==> config.mk <==
export PLATFORM = ihp-sg13g2
export DESIGN_NAME = serial_mag_cmp
export DESIGN_NICKNAME = d
export VERILOG_FILES = /design/src/rtl/serial_mag_cmp.sv
export SDC_FILE = /design/constraint.sdc
export NUM_CORES = 1
export LEC_CHECK = 0
export BUFFER_PORTS_ARGS = -buffer_cell sg13g2_buf_2
export CORE_AREA = 30 30 171 132
export CTS_CLUSTER_DIAMETER = 40
export DETAILED_ROUTE_END_ITERATION = 8
export DIE_AREA = 0 0 201 162
export GPL_TIMING_DRIVEN = 0
export PLACE_DENSITY = 0.68
export SLEW_MARGIN = 10
export SYNTH_ARGS = -nofsm -noshare
export SYNTH_HDL_FRONTEND = slang
export SYNTH_SLANG_ARGS = --single-unit
==> constraint.sdc <==
create_clock -name clk -period 2.9 [get_ports clk]
set_input_delay 0.58 -clock clk [delete_from_list [all_inputs] [get_ports clk]]
set_output_delay 0.58 -clock clk [all_outputs]
set_load 0.005 [all_outputs]
==> src/rtl/serial_mag_cmp.sv <==
// serial_mag_cmp: unsigned magnitude compare of two BYTES-wide words,
// one byte per clock, most-significant byte first. An 8-bit cascadable
// slice carries eq/gt from byte to byte, so no wide comparator is built.
//
// Optional macro: SERIAL_MAG_CMP_EARLY_EXIT_EN. When defined, the compare
// ends on the first differing byte. Equal words still take BYTES cycles.
//
// Ports:
//   clk, rst_n       rising-edge clock, asynchronous active-low reset
//   start            request; only sampled while busy=0
//   a_word, b_word   operands; [W-1:W-8] is the most significant byte
//   busy             a compare is in progress
//   done             one-cycle pulse: eq/gt/lt_out were just updated
//   eq_out/gt_out/lt_out  registered one-hot verdict, held until next done

// Cascadable 8-bit slice. Once a higher byte has differed (eq_in=0), the
// verdict is already decided and passes through unchanged.
module mag_cmp_slice (
  input  logic [7:0] a,
  input  logic [7:0] b,
  input  logic       eq_in,
  input  logic       gt_in,
  output logic       eq,
  output logic       gt
);
  assign eq = eq_in & (a == b);
  assign gt = gt_in | (eq_in & (a > b));
endmodule

module serial_mag_cmp #(
  parameter int BYTES = 4
) (
  input  logic                 clk,
  input  logic                 rst_n,
  input  logic                 start,
  input  logic [8*BYTES-1:0]   a_word,
  input  logic [8*BYTES-1:0]   b_word,
  output logic                 busy,
  output logic                 done,
  output logic                 eq_out,
  output logic                 gt_out,
  output logic                 lt_out
);
  localparam int IW = (BYTES > 1) ? $clog2(BYTES) : 1;

  typedef enum logic {IDLE, RUN} state_t;

  state_t                 state, state_nxt;
  logic [BYTES-1:0][7:0]  a_q, b_q;
  logic [IW-1:0]          idx;
  logic                   eq_c, gt_c;
  logic                   eq_n, gt_n;
  logic                   last, load, finish;

  mag_cmp_slice u_slice (
    .a     (a_q[idx]),
    .b     (b_q[idx]),
    .eq_in (eq_c),
    .gt_in (gt_c),
    .eq    (eq_n),
    .gt    (gt_n)
  );

`ifdef SERIAL_MAG_CMP_EARLY_EXIT_EN
  // With early exit, eq_c is always 1 while running, so eq_n=0 means this
  // byte is the first one that differs.
  assign last = (idx == '0) | ~eq_n;
`else
  assign last = (idx == '0);
`endif

  always_comb begin
    state_nxt = state;
    load      = 1'b0;
    finish    = 1'b0;
    case (state)
      IDLE: if (start) begin
        load      = 1'b1;
        state_nxt = RUN;
      end
      RUN: if (last) begin
        finish    = 1'b1;
        state_nxt = IDLE;
      end
      default: state_nxt = IDLE;
    endcase
  end

  always_ff @(posedge clk or negedge rst_n) begin
    if (!rst_n) begin
      state  <= IDLE;
      a_q    <= '0;
      b_q    <= '0;
      idx    <= '0;
      eq_c   <= 1'b0;
      gt_c   <= 1'b0;
      done   <= 1'b0;
      eq_out <= 1'b1;
      gt_out <= 1'b0;
      lt_out <= 1'b0;
    end else begin
      state <= state_nxt;
      done  <= finish;
      if (load) begin
        a_q  <= a_word;
        b_q  <= b_word;
        eq_c <= 1'b1;
        gt_c <= 1'b0;
        idx  <= IW'(BYTES - 1);
      end else if (state == RUN) begin
        eq_c <= eq_n;
        gt_c <= gt_n;
        // Exit is decided by idx==0; never let idx wrap.
        if (!last) idx <= idx - 1'b1;
      end
      if (finish) begin
        eq_out <= eq_n;
        gt_out <= gt_n;
        lt_out <= ~eq_n & ~gt_n;
      end
    end
  end

  assign busy = (state == RUN);

endmodule

### Word level (Yosys, flattened, before mapping)

Cells that the tools add are included.

| word-level totals | value |
|---|---|
| output and inout port bits | 5 |
| bits in writable memories | 0 |
| bits in read-only memories | 0 |
| word-level logic and storage cells | 48 |
| memories kept | 0 |
| register bits after elaboration | 73 |
| latch bits | 0 |

| operators by class | value |
|---|---|
| multipliers | 0 |
| add/sub/neg operators | 1 |
| equal/unequal tests | 2 |
| divide/modulo/power cells | 0 |
| magnitude comparators | 2 |
| bitwise gates (word level) | 7 |
| shifts and indexed selects | 0 |
| mux-type cells | 17 |
| reduce and logical (&&, ||, !) cells | 3 |

Operators with widths:

| cell | count |
|---|---|
| 8-bit binary-select mux with 2-bit select | 2 |
| 8-bit 2-to-1 mux | 2 |
| 1-bit 2-to-1 mux | 9 |
| 8-bit equality test | 1 |
| 8-bit > comparator | 1 |
| 2-bit 2-to-1 mux | 3 |
| 1-bit bitwise AND | 3 |
| 2-bit by 3-bit < comparator with 1-bit output (second input constant) | 1 |
| 1-bit inverter | 3 |
| 2-bit zero test | 1 |
| 2-bit by 1-bit != test with 1-bit output (second input constant) | 1 |
| 1-bit case mux with 2 select lines | 1 |
| 2-bit AND reduction | 1 |
| 2-bit nonzero test | 1 |
| 2-bit by 1-bit subtractor with 2-bit output (second input constant) | 1 |
| 1-bit bitwise OR | 1 |

### Longest topological paths before layout

Gate-level depths: netlist of the first run.

| depth | value |
|---|---|
| word-level depth | 7 |
| mapped depth | 7 |

### Modules after synthesis

Synthesis of the first run repeated with hierarchy kept, for this count alone.

| second synthesis, totals | value |
|---|---|
| cell total of the unflattened synthesis | 221 |
| area total of the unflattened synthesis | 6346.6 µm² |

By module, submodules not included:

| module | cells each | instances | area an instance (µm²) |
|---|---|---|---|
| serial_mag_cmp | 183 | 1 | 5938.4 |
| mag_cmp_slice | 38 | 1 | 408.2 |

### Least setup slack after synthesis of the first run

Ideal clock, no wire load.

| timing path | value |
|---|---|
| kind | input -> register |
| from | input start |
| to | register a_q[24] (netlist bit) |
| required time | 2778 ps |
| buffers on the path | 2 |
| slack | 1501 ps |
| arrival time | 1278 ps |
| stages on the path | 5 |
| cell sequence | inv_1 -> nor2_1 -> buf_1 -> buf_1 -> mux2_1 |

| between the ends | value |
|---|---|
| cells in the longest elaborated chain, start to end | 2 |

Ends and longest elaborated chain:

| what | line | text |
|---|---|---|
| start, declared | 35 | `input logic start,` |
| 1-bit 2-to-1 mux | 77 | `IDLE: if (start) begin` |
| 1-bit 2-to-1 mux | 76 | `case (state)` |
| end signal, assigned | 105 | `a_q <= a_word;` |
| end, declared | 49 | `logic [BYTES-1:0][7:0] a_q, b_q;` |

No other way between the ends.
A chain may end at the register's enable or synchronous reset.

### Final worst setup path of the first run

| timing path | value |
|---|---|
| from | register idx[0] |
| to | register lt_out |

| between the ends | value |
|---|---|
| cells in the longest elaborated chain, start to end | 7 |
| elaborated cells on any way between the ends | 15 |
| classes of those cells | 1 x order compare; 1 x eq/ne; 6 x mux; 6 x bitwise; 1 x reduce/logical |

Ends and longest elaborated chain:

| what | line | text |
|---|---|---|
| start, declared | 50 | `logic [IW-1:0] idx;` |
| start signal, assigned | 109 | `idx <= IW'(BYTES - 1);` |
| start signal, assigned | 114 | `if (!last) idx <= idx - 1'b1;` |
| 8-bit binary-select mux with 2-bit select, on equally long branches | 56, 57 |  |
| 8-bit 2-to-1 mux, on equally long branches | 56, 57 |  |
| 8-bit > comparator | 27 | `assign gt = gt_in \| (eq_in & (a > b));` |
| 1-bit bitwise AND | 27 |  |
| 1-bit bitwise OR | 27 |  |
| 1-bit inverter | 119 | `lt_out <= ~eq_n & ~gt_n;` |
| 1-bit bitwise AND | 119 |  |
| end signal, assigned | 119 |  |
| end, declared | 42 | `output logic lt_out` |

Several ways; a longest one is shown, not always the timed one. The select of a mux whose other input is x is not followed.

==> results of run 1 <==
## cells by family (layout without fill, tap and decap cells)
logic type                count (synthesis)  count (layout)  share of synthesized area
AOI/OAI and AO/OA                        14              14                     0.0251
buffers and inverters                    18             136                     0.0331
xor gates and xnor gates                  8               8                     0.0189
muxes                                    82              82                      0.294
DFF                                      73              73                      0.582
and+or+nand+nor                          31              31                     0.0467
## through the flow
| stage | util | cells | hold slack [ns] | total power [mW] | setup slack [ns] |
|---|---|---|---|---|---|
| floorplan | - | 226 | 0.278 | 3.31 | 1.50 |
| global placement | 0.491 | 297 | 0.298 | 3.60 | 1.17 |
| detailed placement | 0.503 | 320 | 0.300 | 3.68 | 0.920 |
| CTS | 0.560 | 344 | 0.310 | 4.87 | 0.895 |
| global route | 0.560 | 344 | 0.321 | 5.03 | 0.815 |
| finish | 0.560 | 344 | 0.308 | 4.84 | 0.887 |
## synth_stat cells
library cell,instances
a21o_1,1
nor4_1,1
xnor2_1,4
o21ai_1,2
xor2_1,4
buf_4,1
nand4_1,1
nor2b_1,4
nor2b_2,1
mux4_1,16
inv_1,7
a22oi_1,1
buf_1,7
nand3_1,1
buf_16,2
buf_2,1
a221oi_1,4
nor3_1,3
nor2_1,5
nor4_2,1
or2_1,1
dfrbpq_1,73
nand2b_1,10
a21oi_1,6
mux2_1,66
nand2_1,3
## worst max path at each step
stage                    to  slack [ns]  cells past startpoint
finish               lt_out        0.89                      8
global route           gt_c        0.81                      8
CTS                    gt_c        0.90                      8
detailed placement   lt_out        0.92                      8
global placement     eq_out        1.17                      1
floorplan           a_q[24]        1.50                      5
## registers in the layout (all words and copies together), names as in the netlist
name and count:
a_q 32, b_q 32, busy 1, done 1, eq_c 1, eq_out 1
gt_c 1, gt_out 1, idx 2, lt_out 1
## power groups by stage
| stage | Clock [mW] | Sequential [mW] | Combinational (mW) |
|---|---|---|---|
| 2_1_floorplan | 0 | 2.16 | 1.14 |
| 3_3_place_gp | 0 | 2.22 | 1.37 |
| 3_5_place_dp | 0 | 2.23 | 1.45 |
| 4_1_cts | 1.19 | 2.22 | 1.46 |
| 5_1_grt | 1.22 | 2.26 | 1.55 |
| 6_report | 1.18 | 2.21 | 1.45 |
## worst max-delay path, stage by stage, from the launching register on
cell	delay, ns
dfrbpq_1	0.27
buf_16	0.12
buf_1	0.36
mux4_1	0.38
nand2_1	0.07
a221oi_1	0.09
nor4_1	0.31
a221oi_1	0.16
mux2_1	0.14
## metal layers
layer / track usage / share of wire
Metal2: 0.111 / 0.46
Metal3: 0.103 / 0.52
Metal4: 0.000815 / 0.014
Metal5: 0 / 0.0013
## final cells by class
class / instances / area [um2] / share of cell area
inverters: 7 / 38.1 / 0.00492
clock buffers: 17 / 749 / 0.0968
repair buffers: 94 / 811 / 0.105
multi-input cells: 135 / 2360 / 0.305
flip-flops and latches: 73 / 3580 / 0.462
clock inverters: 7 / 38.1 / 0.00492
plain buffers: 11 / 165 / 0.0213
## cell usage in the layout, fill, tap and decap left out, types with 2 or more instances in the layout
cell type and instances:
buf_16 18, nand2b_1 10, buf_2 72, xor2_1 4, buf_1 30, dfrbpq_1 73, a21oi_1 6, inv_1 14
nor2_1 5, mux4_1 16, nand2_1 3, nor2b_1 4, o21ai_1 2, a221oi_1 4, xnor2_1 4, nor3_1 3
mux2_1 66
==> metrics.md, run 1 <==
| Metric | Value |
|---|---|
| Die W | `201 um` |
| Pre-antenna DRT Iters | `4` |
| Clock Latency Late Sink | `around 0.29 ns` |
| Comb pwr share | `0.300` |
| Mapped Area | `approximately 0.0061 mm2` |
| Worst r2r src | `idx[0]` |
| Worst slew pin tran | `between 0.4 and 0.5 ns` |
| Failing checks | `fanout limit` |
| Synth unique cells | `26` |
| Vias post-DR | `about 2100` |
| DRC Markers | `0` |
| Hold Fails Final Rpt | `0` |
| Leakage power | `roughly 450 nW` |
| Antenna violations before repair | `0` |
| Yosys warning total | `1` |
| PortBufs | `slightly above 70` |
| Die H | `roughly 160 um` |
| Clk sinks | `73` |
| Reg2reg end | `lt_out` |
| Starting Density | `0.444` |
| Final worst-path cycle share | `0.694` |
| Gpl congestion | `approximately 0.52` |
| Synth Register Bits | `73` |
| Root Buffer Master | `buf_8` |
| Iter 0 DRT Violations | `100` |
| Post-route cell area | `between 0.007 and 0.008 mm2` |
| Layout cell share with drive strength beyond 1 | `0.273` |
| Largest net degree at the start of global routing | `17` |
| Clock-pin slew on the worst setup and hold paths | `around 0.03 ns` |
| Area after DPL | `about 0.0070 mm2` |
| Syn Inst Count | `about 230` |
| Metal3 WL | `6.70 mm` |
| Status | `complete, but fails checks` |
| Post-Synthesis Mean Instance Area | `about 27 um2` |
| CTS tree | `done` |
| Syn_nets | `between 200 and 300` |
| Die ar. | `roughly 0.033 mm2` |
| Layout area overhead | `26.0%` |
| Vias in the first global route | `approximately 2400` |
| Internal power | `3.74 mW` |
| Hold depth | `2` |
| Setup crit start | `idx[0]` |
| Tapcells | `0` |
| Drt via density | `approximately 6.2` |
| Global Route Usage Sum | `0.0537` |
| Diodes inserted | `0` |
| Max-fanout violation count | `1` |
| Clk_skew | `about 0.0046 ns` |
| I/O pins | `~70` |
| Rel. slew slack | `0.823` |
| CORE AREA | `0.0138 mm2` |
| Worst Path Max Fanout | `8` |
| First-pass GRT wire length | `18.4 mm` |
| WP data required | `approximately 3.1 ns` |
| Clock power frac | `0.243` |
| Sum Neg Setup Slack | `0 ns` |
| Layout Nets | `406` |
| Sw Share | `0.227` |
| Metal2 WL | `5.89 mm` |
| Hold bufs inserted after CTS | `0` |
| Max VDD drop | `between 4000 and 5000 uV` |
| Number of fillers in the final layout | `roughly 700` |
| CTS max path bufs | `2` |
| Fin crit period | `2.01 ns` |
| Psw | `between 1 and 1.5 mW` |
| Register area share after synthesis | `0.582` |
| FF-to-FF path depth | `8` |
| Final setup fails | `0` |
| RSZ-0062 raised after global routing | `false` |
| DR WL Metal4 | `approximately 170 um` |
| Post-CTS Setup Bufs | `0` |
| WL/cell | `around 37 um` |
| CP arrival | `approximately 2.2 ns` |
| Global route overflow | `0` |
| R2R Setup Slk | `a little under 0.9 ns` |
| Worst setup EP type | `flip-flop` |
| Hold WC Path Type | `reg2reg` |
| Num CTS Buffers | `17` |
| Share of the synthesized area in the top cell type | `0.582` |
| HPWL after DPL | `10.1 mm` |
| Leading area contributor after synthesis | `dfrbpq_1` |
| Startpoint types | `flip-flop` |
| Max-cap violations | `0` |
| Hold Path End | `gt_out` |
| Row count | `26` |
| Clock H-tree levels | `4` |
| # resized after CTS | `0` |
| Total Wirelength | `approximately 13 mm` |
| Final Max Tran Viols | `0` |
| Area contributors post-synth | `dfrbpq_1, mux2_1, mux4_1, buf_16, nand2b_1` |
| Critical path class | `reg2reg` |
| Hold Startpoint | `gt_out` |
| PD cells | `approximately 630 mW/mm2` |
| DRT antenna net count | `0` |
| Seq pwr share | `0.457` |
| F_max | `~0.50 GHz` |
Note: power is estimated with default switching activity, not from simulation.
==> run 2, diff against run 1 <==
ABC_AREA = 1   (was unset)
CORE_AREA = 30 30 179 138   (was 30 30 171 132)
DIE_AREA = 0 0 209 168   (was 0 0 201 162)
PLACE_DENSITY = 0.66   (was 0.68)
clock period = 2 ns   (was 2.9 ns; I/O delays follow)
==> metrics.md, run 2 <==
| Metric | Value |
|---|---|
| CP arrival | `2.04 ns (-0.15 ns)` |
| Final setup fails | `0 (unchanged)` |
| Critical path depth | `17 (+9)` |
| PD cells | `882 mW/mm2 (+41%)` |
| WL/cell | `30.2 um (-19%)` |
| Critical path class | `reg2reg` |
| Most frequent cell after synthesis | `nand2_1` |
| Internal power | `5.43 mW (+45%)` |
| Final worst slack | `0.141 ns (-0.746 ns)` |
| Final Max Tran Viols | `0 (unchanged)` |
| CP delay by family, top | `simple AND/OR/NAND/NOR gates` |
| Num CTS Buffers | `17 (unchanged)` |
| Status | `complete, but fails checks` |
| Vias in the first global route | `2997 (+23%)` |
| Area contributors post-synth | `dfrbpq_1, mux2_1, nand2_1, nand2_2, nand3_1` |
| CTS tree | `done` |
| Synth unique cells | `26 (unchanged)` |
| Clk_skew | `0.00481 ns (+0.000251 ns)` |
| Slowest cell on the critical path | `dfrbpq_1` |
| Max VDD drop | `31400 uV (+550%)` |
| Global Route Usage Sum | `0.0579 (+0.00422)` |
| Psw | `2.05 mW (+86%)` |
| Die W | `209 um (+4.0%)` |
| Row count | `28 (+7.7%)` |
| Failing checks | `fanout limit` |
| Tot Pwr | `7.48 mW (+54%)` |
| Register area share after synthesis | `0.523 (-0.0590)` |
| Clk sinks | `73 (unchanged)` |
| Hold Fails Final Rpt | `0 (unchanged)` |
| CP max stage delay | `0.31 ns (-0.07 ns)` |
| Share of the synthesized area in the top cell type | `0.523 (-0.0590)` |
| Post-Synthesis Mean Instance Area | `18.6 um2 (-32%)` |
| Clock H-tree levels | `4 (unchanged)` |
| Number of fillers in the final layout | `857 (+23%)` |
| Pre-antenna DRT Iters | `4 (unchanged)` |
| PortBufs | `71 (unchanged)` |
| Synth Register Bits | `73 (unchanged)` |
| Biggest regs | `a_q (32), b_q (32), idx (2)` |
| Largest net degree at the start of global routing | `17 (unchanged)` |
| Worst Path Max Fanout | `8 (unchanged)` |
| Layout area overhead | `24.0%` |
| Max-cap violations | `0 (unchanged)` |
| Worst setup EP type | `flip-flop` |
| First-pass GRT wire length | `21.9 mm (+19%)` |
| Iter 0 DRT Violations | `112 (+12%)` |
| Commonest non-fill, non-tap cells in the layout | `nand2_1, buf_2, dfrbpq_1` |
| Layout cell share with drive strength beyond 1 | `0.297 (+0.0241)` |
| CP dominant cell by count | `nand2_2` |
| Yosys warning total | `1 (unchanged)` |
| Die H | `168 um (+3.7%)` |
| DRT antenna net count | `0 (unchanged)` |
| Buf/Inv on CP | `4 (+2)` |
| Antenna violations before repair | `0 (unchanged)` |
| Drt via density | `5.67 (-8.2%)` |
| Sum Neg Setup Slack | `0 ns (unchanged)` |
| Final worst-path cycle share | `0.929 (+0.235)` |
| Root Buffer Master | `buf_8` |
| Rel. slew slack | `0.876 (+0.0532)` |
| R2R Setup Slk | `0.14 ns (-0.75 ns)` |
| Starting Density | `0.436 (-0.00897)` |
| Ys flop type | `dfrbpq_1` |
| Hold bufs inserted after CTS | `0 (unchanged)` |
| Leading area contributor after synthesis | `dfrbpq_1` |
| F_max | `0.538 GHz (+8.3%)` |
| Hold WC Path Type | `in2reg` |
| Area after DPL | `0.00768 mm2 (+10%)` |
| Clock-pin slew on the worst setup and hold paths | `0.03 ns (about the same)` |
| Syn Inst Count | `368 (+63%)` |
| Seq pwr share | `0.431 (-0.026)` |
| Post-CTS Setup Bufs | `0 (unchanged)` |
| Startpoint types | `flip-flop` |
| Total Wirelength | `14.8 mm (+16%)` |
| Vias post-DR | `2785 (+31%)` |
| Die ar. | `0.0351 mm2 (+7.8%)` |
| Pre-CTS worst setup slack | `-0.0205 ns (-0.941 ns)` |
| DRC Markers | `0 (unchanged)` |
| Fin crit period | `1.86 ns (-0.154 ns)` |
| FF-to-FF path depth | `17 (+9)` |
| Reg2reg end | `gt_out` |
| WP data required | `2.18 ns (-0.89 ns)` |
| Setup crit start | `idx[0]` |
| Worst path cell trace | `buf_16 > buf_2 > buf_16 > buf_1 > nand2_1 > nand3_1 > nand2_1 > nand2_1 > nand2_1 > nor2b_1 > nand2_2 > nor2_2 > nor2b_1 > nand2_2 > nand2_2 > nand2_2 > nand2_2` |
| Max-fanout violation count | `1 (unchanged)` |
| CP endpoint | `gt_out` |
| HPWL after DPL | `12.1 mm (+19%)` |
| Comb pwr share | `0.339 (+0.039)` |
| Clock power frac | `0.230 (-0.013)` |
| Mapped Area | `0.00684 mm2 (+11%)` |
| Global route overflow | `0 (unchanged)` |
| Worst r2r src | `idx[0]` |
| Worst slew pin tran | `0.311 ns (-0.133 ns)` |
| Post-route cell area | `0.00848 mm2 (+9.5%)` |
| I/O pins | `72 (unchanged)` |
| Commonest non-fill, non-tap cell in the layout | `nand2_1` |
| CTS max path bufs | `2 (unchanged)` |
| CORE AREA | `0.0157 mm2 (+14%)` |
| Tapcells | `0 (unchanged)` |
| Synth cell count leaders | `nand2_1, dfrbpq_1, mux2_1, nand3_1, nand2_2` |
| Sw Share | `0.274 (+0.0463)` |
| Diodes inserted | `0 (unchanged)` |
| Clock Latency Late Sink | `0.30 ns (about the same)` |
| Gpl congestion | `0.520 (-0.29%)` |
| Leakage power | `520 nW (+17%)` |
| RSZ-0062 raised after global routing | `false` |
| Layout Nets | `553 (+36%)` |
| Syn_nets | `435 (+48%)` |
[run 2: worst min path at each step]
stage                     startpoint  endpoint  slack [ns]  depth (start not counted)
after floorplan               lt_out    lt_out        0.28                          2
after global placement        lt_out    lt_out        0.29                          2
after detailed placement      lt_out    lt_out        0.29                          2
after CTS                 b_word[19]   b_q[19]        0.26                          3
after global routing      a_word[29]   a_q[29]        0.24                          2
final                     b_word[19]   b_q[19]        0.29                          3
[run 2: repair_timing]
item | CTS | global route
setup endpoints to repair | 4 | 4
cloned | 0 | 0
gates resized for setup | 1 | 2
[run 2: tightest hold or removal path: cells and delay by family]
kind | cells | cell delay, ns
and+or+nand+nor | 1 | 0.03
AOI/OAI and AO/OA | 1 | 0.03
buffers and inverters | 1 | 0.05
[run 2: power by group through the flow]
stage          clock network [mW]  logic, mW  registers [mW]
3_5_place_dp                    0       2.54            3.24
6_report                     1.72       2.54            3.22
5_1_grt                      1.80       2.79            3.27
4_1_cts                      1.73       2.55            3.23
3_3_place_gp                    0       2.38            3.23
2_1_floorplan                   0       1.95            3.16
[run 2: area by class of cell]
type | instances | area, um2 | share of cell area
Clock buffer | 17 | 749 | 0.0884
Clock inverter | 7 | 38.1 | 0.00449
Sequential cell | 73 | 3580 | 0.422
Multi-Input combinational cell | 258 | 2800 | 0.330
Inverter | 21 | 142 | 0.0167
Timing Repair Buffer | 99 | 853 | 0.101
Buffer | 16 | 321 | 0.0379
[run 2: logic make-up after synthesis]
logic type	share of synthesized area
simple gates	0.227
mux	0.162
compound gates	0.0202
buf+inv	0.0677
flops	0.523
[run 2: through the flow]
stage	util	hold slack (ns)	std cells
after global routing	0.540	0.244	491
final	0.540	0.286	491
after global placement	0.477	0.287	439
after floorplan	-	0.279	368
after CTS	0.540	0.264	491
after detailed placement	0.489	0.287	467
[run 2: metal layers]
layer	part of all wire	vias to the layer above	routed length [um]	track usage
Metal1	-	1499	-	-
Metal2	0.47	1250	7020	0.124
Metal3	0.51	32	7600	0.109
Metal4	0.0084	4	125	0
Metal5	0.0047	-	69	0
==> run 3, diff against run 2 <==
CORE_AREA = 30 30 164 127   (was 30 30 179 138)
DIE_AREA = 0 0 194 157   (was 0 0 209 168)
PLACE_DENSITY = 0.8   (was 0.66)
==> metrics.md, run 3 (synthesis gave the netlist of run 2 again) <==
| Metric | Value |
|---|---|
| Status | `complete, but fails checks` |
| Hold Fails Final Rpt | `0 (unchanged)` |
| Post-CTS Setup Bufs | `0 (unchanged)` |
| Layout Nets | `554 (+0.18%)` |
| Vias in the first global route | `3047 (+1.7%)` |
| First-pass GRT wire length | `21.4 mm (-2.3%)` |
| HPWL after DPL | `11.5 mm (-4.5%)` |
| Final worst slack | `0.197 ns (+0.0555 ns)` |
| Worst path cell trace | `buf_16 > buf_2 > buf_16 > buf_1 > nand2_1 > nand3_1 > nand2_2 > nand2_2 > nand2_2 > nor2_1 > nand2_2 > nor3_2 > nor2_1 > a21o_1` |
| WP data required | `2.22 ns (+0.04 ns)` |
| Final worst-path cycle share | `0.902 (-0.0277)` |
| Leakage power | `342 nW (-34%)` |
| Final Max Tran Viols | `0 (unchanged)` |
| Num CTS Buffers | `17 (unchanged)` |
| Row count | `25 (-11%)` |
| Hold bufs inserted after CTS | `0 (unchanged)` |
| Worst Path Max Fanout | `8 (unchanged)` |
| Hold WC Path Type | `in2reg` |
| Clock H-tree levels | `4 (unchanged)` |
| Max-cap violations | `0 (unchanged)` |
| Final setup fails | `0 (unchanged)` |
| Diodes inserted | `0 (unchanged)` |
| Worst setup EP type | `flip-flop` |
| Starting Density | `0.542 (+0.107)` |
| Startpoint types | `flip-flop` |
| Gpl congestion | `0.528 (+1.4%)` |
| Clk_skew | `0.00876 ns (+0.00395 ns)` |
| Hold slack | `0.244 ns (-0.0419 ns)` |
| Iter 0 DRT Violations | `122 (+8.9%)` |
| RSZ-0062 raised after global routing | `false` |
| CP max stage delay | `0.25 ns (-0.06 ns)` |
| CORE AREA | `0.0126 mm2 (-20%)` |
| DRC Markers | `0 (unchanged)` |
| CP dominant cell by count | `nand2_2` |
| Post-route cell area | `0.00813 mm2 (-4.1%)` |
| F_max | `0.555 GHz (+3.1%)` |
| Setup crit start | `idx[0]` |
| Slowest cell on the critical path | `dfrbpq_2` |
| Global route overflow | `0 (unchanged)` |
| Clock-pin slew on the worst setup and hold paths | `0.03 ns (about the same)` |
| Vias post-DR | `2788 (+0.11%)` |
| Pre-antenna DRT Iters | `4 (unchanged)` |
| Clk sinks | `73 (unchanged)` |
| Antenna violations before repair | `0 (unchanged)` |
| Global Route Usage Sum | `0.0646 (+0.00667)` |
| Commonest non-fill, non-tap cell in the layout | `nand2_1` |
| CP arrival | `2.02 ns (-0.02 ns)` |
| I/O pins | `72 (unchanged)` |
| Drt via density | `5.67 (about the same)` |
| Failing checks | `fanout limit` |
| Die H | `157 um (-6.5%)` |
| Fin crit period | `1.80 ns (-0.0555 ns)` |
| Tapcells | `0 (unchanged)` |
| PD cells | `834 mW/mm2 (-5.4%)` |
| PortBufs | `71 (unchanged)` |
| Clock Latency Late Sink | `0.34 ns (+0.04 ns)` |
| Max-fanout violation count | `1 (unchanged)` |
| Layout cell share with drive strength beyond 1 | `0.297 (-0.000604)` |
| Largest net degree at the start of global routing | `17 (unchanged)` |
| Commonest non-fill, non-tap cells in the layout | `nand2_1, buf_2, dfrbpq_1` |
| Total Wirelength | `14.2 mm (-4.3%)` |
| Critical path class | `reg2reg` |
| Root Buffer Master | `buf_4` |
| Die ar. | `0.0305 mm2 (-13%)` |
| Area after DPL | `0.00769 mm2 (about the same)` |
| CTS max path bufs | `2 (unchanged)` |
| Sum Neg Setup Slack | `0 ns (unchanged)` |
| Worst slew pin tran | `0.317 ns (+0.00592 ns)` |
| Worst r2r src | `idx[0]` |
| Pre-CTS worst setup slack | `-0.00425 ns (+0.0162 ns)` |
| WL/cell | `28.8 um (-4.5%)` |
| Die W | `194 um (-7.2%)` |
| Rel. slew slack | `0.873 (-0.00236)` |
| CTS tree | `done` |
| Max VDD drop | `22000 uV (-30%)` |
| Hold Startpoint | `b_word[19]` |
| Layout area overhead | `18.9%` |
| Final Core Density | `0.644 (+0.104)` |
| DRT antenna net count | `0 (unchanged)` |
| Biggest regs | `a_q (32), b_q (32), idx (2)` |
## run 3: final timing paths
kind,to,slack (ns),cells after the start
worst max-delay path,eq_out,0.20,14
worst min-delay path,b_q[19],0.24,3
worst max register to register,eq_out,0.20,14
worst min register to register,gt_out,0.30,2
max in group asynchronous,a_q[25],1.03,4
min in group asynchronous,eq_out,0.41,2
## run 3: routing by layer
metal,routed length (um),vias up,part of all wire,GRT usage
Metal1,-,1494,-,-
Metal4,133,0,0.0094,0
Metal2,6860,1265,0.48,0.143
Metal5,0,-,0,0
Metal3,7190,29,0.51,0.118
## run 3: area by class of cell
class                      count  area [um2]
multi-input combinational    258        2800
clock inverter                 7        38.1
clock buffer                  17         392
inverter                      21         142
timing repair buffer         100         858
sequential                    73        3580
fill                         619        4480
buffer                        16         321
## run 3: timing repair
item                       CTS  global route
gates resized for setup      1             2
setup endpoints to repair    3             3
pin swaps                    0             0
## run 3: critical path, delay by kind of cell (launching register included)
family                 cells  cell delay (ns)
AOI/OAI and AO/OA          1             0.12
buffers and inverters      4             0.60
DFF                        1             0.25
and+or+nand+nor            9             0.73
## run 3: power by group
group / total, mW / switching, mW / internal (mW)
registers: 3.23 / 0.273 / 2.96
clock network: 1.02 / 0.406 / 0.613
logic: 2.53 / 1.27 / 1.26
## run 3: stage by stage
step / power [mW] / cells
4_1_cts: 6.80 / 492
3_3_place_gp: 5.58 / 439
6_report: 6.78 / 492
2_1_floorplan: 5.11 / 368
5_1_grt: 7.14 / 492
3_5_place_dp: 5.76 / 468
